**config.mk**
```make
export PLATFORM = ihp-sg13g2
export DESIGN_NAME = instruction_fetch_stage
export DESIGN_NICKNAME = d
export VERILOG_FILES = /design/src/rtl/instruction_fetch_stage.sv
export SDC_FILE = /design/constraint.sdc
export NUM_CORES = 1
export LEC_CHECK = 0
export ABC_AREA = 1
export BUFFER_PORTS_ARGS = -buffer_cell sg13g2_buf_2
export CORE_ASPECT_RATIO = 1.5
export CORE_MARGIN = 20
export CORE_UTILIZATION = 50
export DETAILED_ROUTE_END_ITERATION = 7
export GPL_TIMING_DRIVEN = 0
export PLACE_DENSITY = 0.73
export SLEW_MARGIN = 0
export SYNTH_ARGS = -nofsm -noshare
export SYNTH_HDL_FRONTEND = slang
export SYNTH_SLANG_ARGS = --single-unit
```
**constraint.sdc**
```tcl
create_clock -name clk -period 3.4 [get_ports clk]
set_clock_uncertainty 0.05 [all_clocks]
set_input_delay 0.17 -clock clk [delete_from_list [all_inputs] [get_ports clk]]
set_output_delay 0.17 -clock clk [all_outputs]
set_load 0.02 [all_outputs]
```
**src/rtl/instruction_fetch_stage.sv**
```systemverilog
// Instruction fetch stage: owns the PC, issues one outstanding request at a time to a
// variable-latency instruction memory and drives the IF/ID pipeline register.
module instruction_fetch_stage #(
  parameter logic [31:0] RESET_PC  = 32'h0000_0000,
  parameter logic [31:0] NOP_INSTR = 32'h0000_0013
) (
  input  logic        clk,
  input  logic        rst,
  input  logic        Stall,
  input  logic        IF_ID_flush,
  input  logic        redirect_valid,
  input  logic [31:0] redirect_pc,
  output logic        imem_req,
  output logic [31:0] imem_addr,
  input  logic        imem_rvalid,
  input  logic [31:0] imem_rdata,
  output logic        IF_ID_valid,
  output logic [31:0] IF_ID_pc,
  output logic [31:0] IF_ID_pc4,
  output logic [31:0] IF_ID_instr
);

  localparam int unsigned XLEN = 32;

  typedef enum logic [1:0] {
    S_REQ  = 2'd0,
    S_WAIT = 2'd1,
    S_HOLD = 2'd2,
    S_DROP = 2'd3
  } state_e;

  state_e            state_q;
  logic [XLEN-1:0]   pc_q;
  logic [XLEN-1:0]   hold_q;

  logic              deliver_c;
  logic              load_c;
  logic [XLEN-1:0]   fetch_data_c;
  logic [XLEN-1:0]   pc_plus4_c;
  logic [XLEN-1:0]   redirect_tgt_c;

  // Request strobe is combinational so a same-cycle redirect suppresses the stale fetch.
  assign imem_req       = (state_q == S_REQ) && !redirect_valid && !rst;
  assign imem_addr      = pc_q;
  assign deliver_c      = !Stall && !IF_ID_flush && !redirect_valid;
  assign load_c         = deliver_c && (((state_q == S_WAIT) && imem_rvalid) || (state_q == S_HOLD));
  assign fetch_data_c   = (state_q == S_HOLD) ? hold_q : imem_rdata;
  assign pc_plus4_c     = pc_q + XLEN'(4);
  assign redirect_tgt_c = redirect_pc & ~XLEN'(3);

  always_ff @(posedge clk) begin
    if (rst) begin
      state_q     <= S_REQ;
      pc_q        <= RESET_PC;
      hold_q      <= '0;
      IF_ID_valid <= 1'b0;
      IF_ID_pc    <= '0;
      IF_ID_pc4   <= '0;
      IF_ID_instr <= NOP_INSTR;
    end else begin
      unique case (state_q)
        S_REQ: begin
          if (redirect_valid) pc_q <= redirect_tgt_c;
          else                state_q <= S_WAIT;
        end
        S_WAIT: begin
          if (imem_rvalid) begin
            if (redirect_valid) begin
              pc_q    <= redirect_tgt_c;
              state_q <= S_REQ;
            end else if (deliver_c) begin
              pc_q    <= pc_plus4_c;
              state_q <= S_REQ;
            end else begin
              hold_q  <= imem_rdata;
              state_q <= S_HOLD;
            end
          end else if (redirect_valid) begin
            pc_q    <= redirect_tgt_c;
            state_q <= S_DROP;
          end
        end
        S_HOLD: begin
          if (redirect_valid) begin
            pc_q    <= redirect_tgt_c;
            state_q <= S_REQ;
          end else if (deliver_c) begin
            pc_q    <= pc_plus4_c;
            state_q <= S_REQ;
          end
        end
        S_DROP: begin
          // Wrong-path response is swallowed; a newer redirect still updates the PC.
          if (redirect_valid) pc_q <= redirect_tgt_c;
          if (imem_rvalid)    state_q <= S_REQ;
        end
        default: state_q <= S_REQ;
      endcase

      if (IF_ID_flush || redirect_valid) begin
        IF_ID_valid <= 1'b0;
        IF_ID_instr <= NOP_INSTR;
      end else if (!Stall) begin
        if (load_c) begin
          IF_ID_valid <= 1'b1;
          IF_ID_pc    <= pc_q;
          IF_ID_pc4   <= pc_plus4_c;
          IF_ID_instr <= fetch_data_c;
        end else begin
          IF_ID_valid <= 1'b0;
          IF_ID_instr <= NOP_INSTR;
        end
      end
    end
  end

endmodule
```
==> impl_results.md, run 1 <==
- Row Count: 53
- Number of CTS-inserted buffers: 49
- Leakage: 0.5998 uW
- Worst hold path startpoint: redirect_pc[8]
- Die W: 175.5 um
- Diode count: 0
- Vias in the first global route: 7548
- Hold_ws: 0.01923 ns
- H-tree depth: 5
- CTS resizes: 0
- Critical Path End Type: flop
- Post-synth top flop: dfrbpq_1
- Commonest non-fill, non-tap cell in the layout: buf_2
- Unrepaired setup endpoints after global routing: false
- Worst path top cell family by delay: buffers and inverters
- Metal4 Wirelength: 1.917 mm
- Violated checks: max-fanout violations
- RD Place Congestion: 0.5533
- # nets final: 1460
- Drt wl/cell: 26.91 um
- Chip Height: 243.2 um
- Critical path, cell by cell: inv_1 -> nor2_1 -> buf_1 -> buf_1 -> nor2_1 -> nor2_1 -> buf_1 -> inv_1 -> buf_1 -> buf_1 -> buf_1 -> buf_1 -> a21oi_1
- Clk sink count: 161
- Status: finished, violations left
- Endpoints failing hold: 0
- Clk Latency, worst-skew pair: 0.37 ns
- DP HPWL: 29.50 mm
- Mapped Area: 0.01376 mm2
- CP Class: reg2reg
- CTS clk-pin slew, worst paths: 0.03 ns
- Cell Pwr Density: 270.4 mW/mm2
- Critical-path top delay cell: buf_1
- Worst setup margin: 1.060 ns
- All-Layer GR Usage: 11.79%
- CP most frequent cell: buf_1
- Routed vias/inst: 5.476
- CTS tree: done
- Root buf cell: buf_8
- Commonest cells after routing, fill and taps aside: buf_2 (194), dfrbpq_1 (161), tiehi (161), a21oi_1 (161), nand2_1 (159)
- Buf/Inv on CP: 9
- Total gr overflow: 0
- Pre-CTS WS: 1.020 ns
- 1st-iter DRT viols: 447
- Worst VDD drop: 5.327 mV
- Slew HR: 85.78%
- TNS Setup: 0 ns
- Largest net degree at the start of global routing: 17
- Max-slew violations: 0
- Die Area: 0.04267 mm2
- # port buffers: 194
- Worst path required time: 3.58 ns
- Initial antenna violation count: 0
- Metal2 wire length: 20.98 mm
- Worst-path fanout max: 8
- Yosys warning count: 1
- Well Taps: 0
- FF+latch count, synth: 161
- Maximum clock rate: 427.4 MHz
- Hold crit path type: in2reg
- WL Metal3: 14.47 mm
- Library cells used by synthesis: 27
- Reg2reg start: state_q[1]$_SDFFE_PP0P_
- First-pass GRT wire length: 55.57 mm
- P&R area growth vs syn: 40.92%
- Final ANT Viol Nets: 0
- Worst endpoint data arrival time: 2.52 ns
- Crit share post-route: 68.81%
- Final setup fails: 0
- Worst setup SP type: flop
- Pre-antenna DRT Iters: 5
- Mapped Avg Cell Area: 15.62 um2
- Core area: 0.02702 mm2
- Worst slew pin tran: 0.3565 ns
- Worst Setup SP: state_q[1]$_SDFFE_PP0P_
- Proportion of layout cells with a drive suffix above 1: 18.29%
- DRC viols: 0
- Tmin final: 2.340 ns
- Routed wire length: 37.38 mm
- Max Cap Viol: 0
- Mapped Cells: 881
- Max incr delay on CP: 0.27 ns
- Detailed-route via count: 7606
- Clock Path Buffers: 3
- Max-fanout violation count: 2
- Ports: 200
- Sequential area share after synthesis: 57.32%
- Initial Utilization: 50.92%
[power by group]
part	internal (uW)	switching, uW
clock	1390	638
combinational	175	316
sequential	2680	39.5
[worst paths after layout]
check,to,slack (ns),cells after the start
worst min register to register,imem_addr[0]$_SDFF_PP0_,0.23,2
worst max register to register,IF_ID_pc4[4]$_SDFFE_PP0P_,1.06,13
worst min-delay path,imem_addr[8]$_SDFF_PP0_,0.02,3
worst max-delay path,IF_ID_pc4[4]$_SDFFE_PP0P_,1.06,13
[layout make-up]
class                           instances  area [um2]
Clock buffer                           49        1504
Clock inverter                          1       5.443
Sequential cell                       161        7887
Buffer                                 65       495.3
Tie cell                              161        1168
Inverter                              100       546.1
Fill cell                            1286        7631
Timing Repair Buffer                  298        2959
Multi-Input combinational cell        554        4824
[cell families (layout without fill, tap and decap cells)]
logic type	after synthesis	count (layout)	synth area share, %
buffers and inverters	165	513	7.569
other	1	161	0.05275
AND/OR/NAND/NOR	255	255	14.62
flip-flops	161	161	57.32
XOR/XNOR	3	3	0.3165
AO/OA/AOI/OAI	296	296	20.12
[timing repair]
action | 4_1_cts | 5_1_grt
hold endpoints to repair | 50 | 1
setup buffers | 0 | 0
hold buffers | 48 | 1
[sequential cells by signal, indices dropped and copies added (netlist names)]
name and flops:
IF_ID_instr 32, IF_ID_pc 32, IF_ID_pc4 30, IF_ID_valid 1, hold_q 32, imem_addr 32
state_q 2
[metal layers]
metal | part of all wire, % | vias up | GRT usage (%)
Metal1 | - | 3933 | -
Metal2 | 56 | 3426 | 33.06
Metal3 | 39 | 242 | 15.81
Metal4 | 5.1 | 5 | 0.5032
Metal5 | 0.035 | - | 0
[Yosys cell counts, types with 3 or more instances]
| cell type | instances | area share (%) |
|---|---|---|
| a22oi_1 | 17 | 1.3 |
| o21ai_1 | 108 | 7.1 |
| xnor2_1 | 3 | 0.32 |
| nand4_1 | 3 | 0.24 |
| nor2_1 | 34 | 1.8 |
| nor3_2 | 4 | 0.47 |
| a221oi_1 | 8 | 0.84 |
| nand2_1 | 159 | 8.4 |
| a21oi_1 | 161 | 11 |
| dfrbpq_1 | 161 | 57 |
| nand2b_1 | 8 | 0.53 |
| buf_1 | 63 | 3.3 |
| inv_1 | 99 | 3.9 |
| nor3_1 | 13 | 0.86 |
| nand3_1 | 28 | 1.8 |
[stage by stage]
step	utilization, %	power [uW]	instance area, um2	std cells
after floorplan	-	2990	14920	1041
after global placement	61.73	3149	16680	1235
after detailed placement	63.16	3189	17070	1288
after CTS	71.64	5250	19360	1386
after global routing	71.76	5401	19390	1389
final	71.76	5243	19390	1389
[worst reg2reg max path, delay by kind of cell (launching register included)]
family | cells | stage delay, ns
simple gates | 3 | 0.36
compound gates | 1 | 0.13
flops | 1 | 0.21
buf+inv | 9 | 1.45
Note: power is estimated with default switching activity, not from simulation.
==> inputs of run 2 (changes only) <==
ABC_AREA = 0   (was 1)
PLACE_DENSITY = 0.75   (was 0.73)
clock period = 2 ns   (was 3.4 ns; I/O delays follow)
==> impl_results.md, run 2 <==
- Non-Filler Instances: 1443
- CTS tree: done
- Vias in the first global route: 8194
- Number of CTS-inserted buffers: 49
- Routed wire length: 42.16 mm
- Pre-CTS WS: -0.08464 ns
- Row Count: 55
- Clk pwr share: 40.8%
- Initial antenna violation count: 0
- Slew HR: 80.88%
- Worst endpoint data arrival time: 2.05 ns
- Worst VDD drop: 8.424 mV
- FF+latch count, synth: 161
- CP Class: reg2reg
- Diode count: 0
- Power Internal: 7055 uW
- Die W: 181.7 um
- Post-synth top flop: dfrbpq_1
- Library cells used by synthesis: 34
- Critical-path top delay cell: mux2_1
- Detailed-route via count: 8431
- Core area: 0.02934 mm2
- CTS clk-pin slew, worst paths: 0.03 ns
- Crit share post-route: 93.28%
- RD Place Congestion: 0.5347
- Total gr overflow: 0
- Dpl cells: 1326
- Violated checks: max-fanout violations
- Clk Latency, worst-skew pair: 0.37 ns
- Ports: 200
- Proportion of layout cells with a drive suffix above 1: 21.07%
- Hold crit path type: in2reg
- Worst path top cell family by delay: buffers and inverters
- Tmin final: 1.866 ns
- Final setup fails: 0
- Final ANT Viol Nets: 0
- DRC viols: 0
- Hold_ws: 0.02267 ns
- Worst setup margin: 0.1344 ns
- Critical path, cell by cell: buf_2 -> and4_1 -> buf_2 -> buf_2 -> nand3_1 -> buf_2 -> buf_2 -> nor3_2 -> buf_8 -> buf_2 -> mux2_1 -> o21ai_1
- Leakage: 0.6664 uW
- Worst hold path startpoint: rst
- Worst Setup SP: imem_addr[3]$_SDFF_PP0_
- Worst-path fanout max: 8
- Mapped Cells: 904
- P&R area growth vs syn: 39.92%
- Post-synth top cells: dfrbpq_1 (161), nand2_1 (157), a21oi_1 (102), nor2_1 (71), buf_1 (61)
- Clk sink count: 161
- Worst slew pin tran: 0.4793 ns
- Sequential area share after synthesis: 52.41%
- Clock Path Buffers: 3
- Pre-antenna DRT Iters: 5
- Max-slew violations: 0
- DP HPWL: 32.83 mm
- Maximum clock rate: 536.0 MHz
- Largest net degree at the start of global routing: 17
- Root buf cell: buf_8
- Drt wl/cell: 29.22 um
- Comb pwr share: 6.7%
- Critical Path End Type: flop
- Status: finished, violations left
- CP most frequent cell: buf_2
- Max incr delay on CP: 0.19 ns
- First-pass GRT wire length: 62.37 mm
- Mapped Area: 0.01505 mm2
- Unrepaired setup endpoints after global routing: false
- Initial Utilization: 51.30%
- Well Taps: 0
- Die Area: 0.04587 mm2
- Sw frac: 17.09%
- 1st-iter DRT viols: 682
- P_sw: 1454 uW
- Yosys top cell by area: dfrbpq_1
- # nets final: 1514
- Layout fillers: 1365
- Worst setup SP type: flop
- Max-fanout violation count: 1
- Mapped Avg Cell Area: 16.65 um2
- H-tree depth: 5
- Chip Height: 252.5 um
- Buf/Inv on CP: 7
- # port buffers: 195
- Max Cap Viol: 0
- Most numerous cell in the Yosys netlist: dfrbpq_1
- Yosys warning count: 1
- Commonest cells after routing, fill and taps aside: buf_2 (234), dfrbpq_1 (161), tiehi (161)
- Reg2reg start: imem_addr[3]$_SDFF_PP0_
- Worst path required time: 2.19 ns
- Top cells by area, synth: dfrbpq_1 (52%), nand2_1 (7.6%), a21oi_1 (6.1%)
- Cell Pwr Density: 404.1 mW/mm2
- All-Layer GR Usage: 12.25%
- Reg power frac: 52.4%
- Commonest non-fill, non-tap cell in the layout: buf_2
- Endpoints failing hold: 0
- Post-synth top area share: 52.41%
- Routed vias/inst: 5.843
[run 2: final timing paths]
kind / to / slack [ns] / depth (start not counted)
max: imem_addr[27]$_SDFF_PP0_ / 0.13 / 12
min: IF_ID_pc4[27]$_SDFFE_PP0P_ / 0.02 / 5
max reg2reg: imem_addr[27]$_SDFF_PP0_ / 0.13 / 12
min reg2reg: imem_addr[1]$_SDFF_PP0_ / 0.23 / 1
[run 2: timing repair]
action	in CTS	in global routing
pin swaps	0	3
setup buffers	0	5
gates resized for setup	3	7
endpoints found under the setup margin	9	56
hold buffers	62	0
hold endpoints to repair	92	0
[run 2: area by class of cell]
cell class                 instances  area (um2)  share of cell area (%)
inverter                           9       48.99                  0.2326
timing repair buffer             329        3337                   15.85
clock inverter                     1       5.443                 0.02585
tie                              161        1168                   5.549
buffer                           101       950.7                   4.515
multi-input combinational        632        6156                   29.23
sequential                       161        7887                   37.45
clock buffer                      49        1504                   7.143
[run 2: per-layer routing]
layer	global-route usage, %	vias up	routed length (um)	part of all wire (%)
Metal1	-	4138	-	-
Metal2	33.69	3917	22600	54
Metal3	16.70	369	16570	39
Metal4	0.6263	7	2950	7.0
Metal5	0	-	33	0.078
[run 2: tightest hold or removal path, stage by stage]
cell	delay, ns
buf_2	0.06
buf_1	0.08
nor3_1	0.05
nand3_1	0.04
nand3_1	0.07
[run 2: per-stage QoR]
step	TNS [ns]	cell area, um2	utilization, %	total power, uW
after floorplan	0	16210	-	4771
after global placement	0	17980	61.29	4943
after detailed placement	-0.2839	18470	62.94	4982
after CTS	0	20990	71.56	8512
after global routing	0	21060	71.77	8715
final	0	21060	71.77	8509
[run 2: kinds of logic after synthesis]
family	share of synthesized area, %
flops	52.41
compound gates	13.01
simple gates	20.22
xor+xnor	2.604
other cells	0.04823
mux	5.064
buf+inv	6.643
[run 2: power groups by stage]
stage	logic, uW	clock network, uW	registers, uW
4_1_cts	563	3490	4460
3_3_place_gp	449	0	4490
5_1_grt	624	3630	4460
3_5_place_dp	485	0	4500
2_1_floorplan	255	0	4520
6_report	574	3470	4460
==> inputs of run 3 (changes only) <==
ABC_AREA = 1   (was 0)
CORE_UTILIZATION = 49   (was 50)
PLACE_DENSITY = 0.78   (was 0.75)
==> impl_results.md, run 3 (synthesized netlist as in run 1, its figures left out) <==
- CTS clk-pin slew, worst paths: 0.03 ns
- Reg2reg setup slack: 0.06 ns
- # port buffers: 194
- First-pass GRT wire length: 58.25 mm
- H-tree depth: 5
- Ports: 200
- Reg power frac: 51.6%
- Maximum clock rate: 514.3 MHz
- Worst Setup SP: imem_addr[4]$_SDFF_PP0_
- # nets final: 1496
- Critical Path End Type: flop
- Diode count: 0
- CP most frequent cell: nor3_2
- Endpoints failing hold: 0
- RD Place Congestion: 0.5534
- Number of CTS-inserted buffers: 49
- Vias in the first global route: 7840
- Unrepaired setup endpoints after global routing: true
- Dpl cell area: 0.01707 mm2
- Max incr delay on CP: 0.20 ns
- 1st-iter DRT viols: 585
- Worst hold path startpoint: redirect_valid
- Final Cell Area: 0.01991 mm2
- Worst path required time: 2.18 ns
- Die W: 176.8 um
- Routed vias/inst: 5.676
- Sw frac: 19.10%
- Leakage: 0.6006 uW
- Core area: 0.02731 mm2
- P&R area growth vs syn: 44.71%
- Proportion of layout cells with a drive suffix above 1: 20.14%
- Worst-path fanout max: 6
- Well Taps: 0
- Detailed-route via count: 8088
- R2R Path End: imem_addr[29]$_SDFF_PP0_
- Hold Path Stages: 3
- Tmin final: 1.944 ns
- Hold crit path type: in2reg
- P_sw: 1714 uW
- Worst endpoint data arrival time: 2.12 ns
- Crit share post-route: 97.22%
- Worst setup margin: 0.05569 ns
- Violated checks: max-fanout violations
- Clk sink count: 161
- Worst Hold Path EP: IF_ID_instr[1]$_SDFFE_PP1N_
- Die Area: 0.04336 mm2
- Max-fanout violation count: 1
- Power Internal: 7255 uW
- Critical-path top delay cell: dfrbpq_2
- Cells on worst reg2reg path: 14
- Pre-antenna DRT Iters: 4
- Root buf cell: buf_8
- Clk Latency, worst-skew pair: 0.37 ns
- Initial antenna violation count: 0
- Final setup fails: 0
- All-Layer GR Usage: 12.07%
- Worst VDD drop: 15.55 mV
- CTS tree: done
- Worst setup SP type: flop
- Reg area: 0.007894 mm2
- Row Count: 53
- Buf/Inv on CP: 3
- Multi-input gate area: 0.004873 mm2
- Max-slew violations: 0
- Max Cap Viol: 0
- DP HPWL: 29.68 mm
- CP Class: reg2reg
- Critical path, cell by cell: inv_1 -> nor3_2 -> nand4_1 -> nor3_2 -> nand4_1 -> buf_2 -> nor3_2 -> nand3_1 -> buf_4 -> nor2_2 -> nand2b_2 -> a21oi_2 -> o21ai_1 -> a21oi_1
- Commonest non-fill, non-tap cell in the layout: buf_2
- Largest net degree at the start of global routing: 17
- Chip Height: 245.2 um
- Commonest cells after routing, fill and taps aside: buf_2 (204), tiehi (161), a21oi_1 (158)
- Clk pwr share: 38.6%
- Reg2reg start: imem_addr[4]$_SDFF_PP0_
- Worst slew pin tran: 0.3513 ns
- Slew HR: 85.99%
- Comb pwr share: 9.9%
- Worst path top cell family by delay: simple AND/OR/NAND/NOR gates
- Drt wl/cell: 27.66 um
- Pre-CTS WS: -0.3580 ns
- Status: finished, violations left
- Clock Path Buffers: 3
- Final ANT Viol Nets: 0
- Cell Pwr Density: 450.4 mW/mm2
- DRC viols: 0
- Layout fillers: 1249
- Total gr overflow: 0
- Routed wire length: 39.42 mm
- Initial Utilization: 50.39%
run 3: changes by cell type in the layout (fill, tap and decap cells not counted), sizes merged, moves of 21 or more:
cell,before,now
inv,10,101
a21oi,105,162
a22oi,38,17
nor2,71,35
mux2,42,0
buf,417,384
o21ai,53,108
run 3: timing repair:
action / CTS / global route
pin swaps: 8 / 17
setup endpoints to repair: 86 / 118
resized for setup: 16 / 23
hold buffers: 64 / 0
setup buffers: 11 / 11
hold endpoints to repair: 96 / 0
run 3: final cells by class:
type                    instances  area share [%]
tie cells                     161           5.868
inverters                     100           2.779
plain buffers                  65           2.487
flip-flops and latches        161           39.64
repair buffers                334           17.17
multi-input cells             554           24.47
clock buffers                  49           7.554
clock inverters                 1         0.02733
run 3: worst min-delay path: cells and delay by family:
kind	cells	cell delay (ns)
and+or+nand+nor	2	0.18
buffers and inverters	1	0.14
run 3: stage by stage:
stage,instances,TNS [ns],util [%],power [uW],hold WS (ns)
finish,1425,0,72.91,8969,0.06018
global route,1425,-1.119,72.91,9226,0.05636
detailed placement,1288,-14.99,62.49,5421,0.2225
CTS,1413,0,72.28,8943,0.02040
floorplan,1041,0,-,5083,0.1733
global placement,1235,-2.312,61.08,5349,0.2205
run 3: power by group through the flow:
stage,sequential [uW],combinational (uW),clock [uW]
2_1_floorplan,4700,387,0
5_1_grt,4630,977,3620
3_3_place_gp,4650,699,0
4_1_cts,4620,857,3470
3_5_place_dp,4660,764,0
6_report,4620,885,3460
run 3: worst max path at each step:
stage	endpoint	slack, ns	depth (start not counted)
after floorplan	imem_addr[28]$_SDFF_PP0_	0.15	12
after global placement	imem_addr[31]$_SDFF_PP0_	-0.20	14
after detailed placement	IF_ID_pc[21]$_SDFFE_PP0P_	-0.36	13
after CTS	imem_addr[31]$_SDFF_PP0_	0.003	15
after global routing	imem_addr[29]$_SDFF_PP0_	-0.12	14
final	imem_addr[29]$_SDFF_PP0_	0.06	14
run 3: metal layers:
layer   GRT usage [%]  wire length [um]  vias up
Metal2          34.00             21770     3750
Metal5              0                 0        -
Metal4         0.4511              2771        0
Metal1              -                 -     3999
Metal3          15.86             14880      339
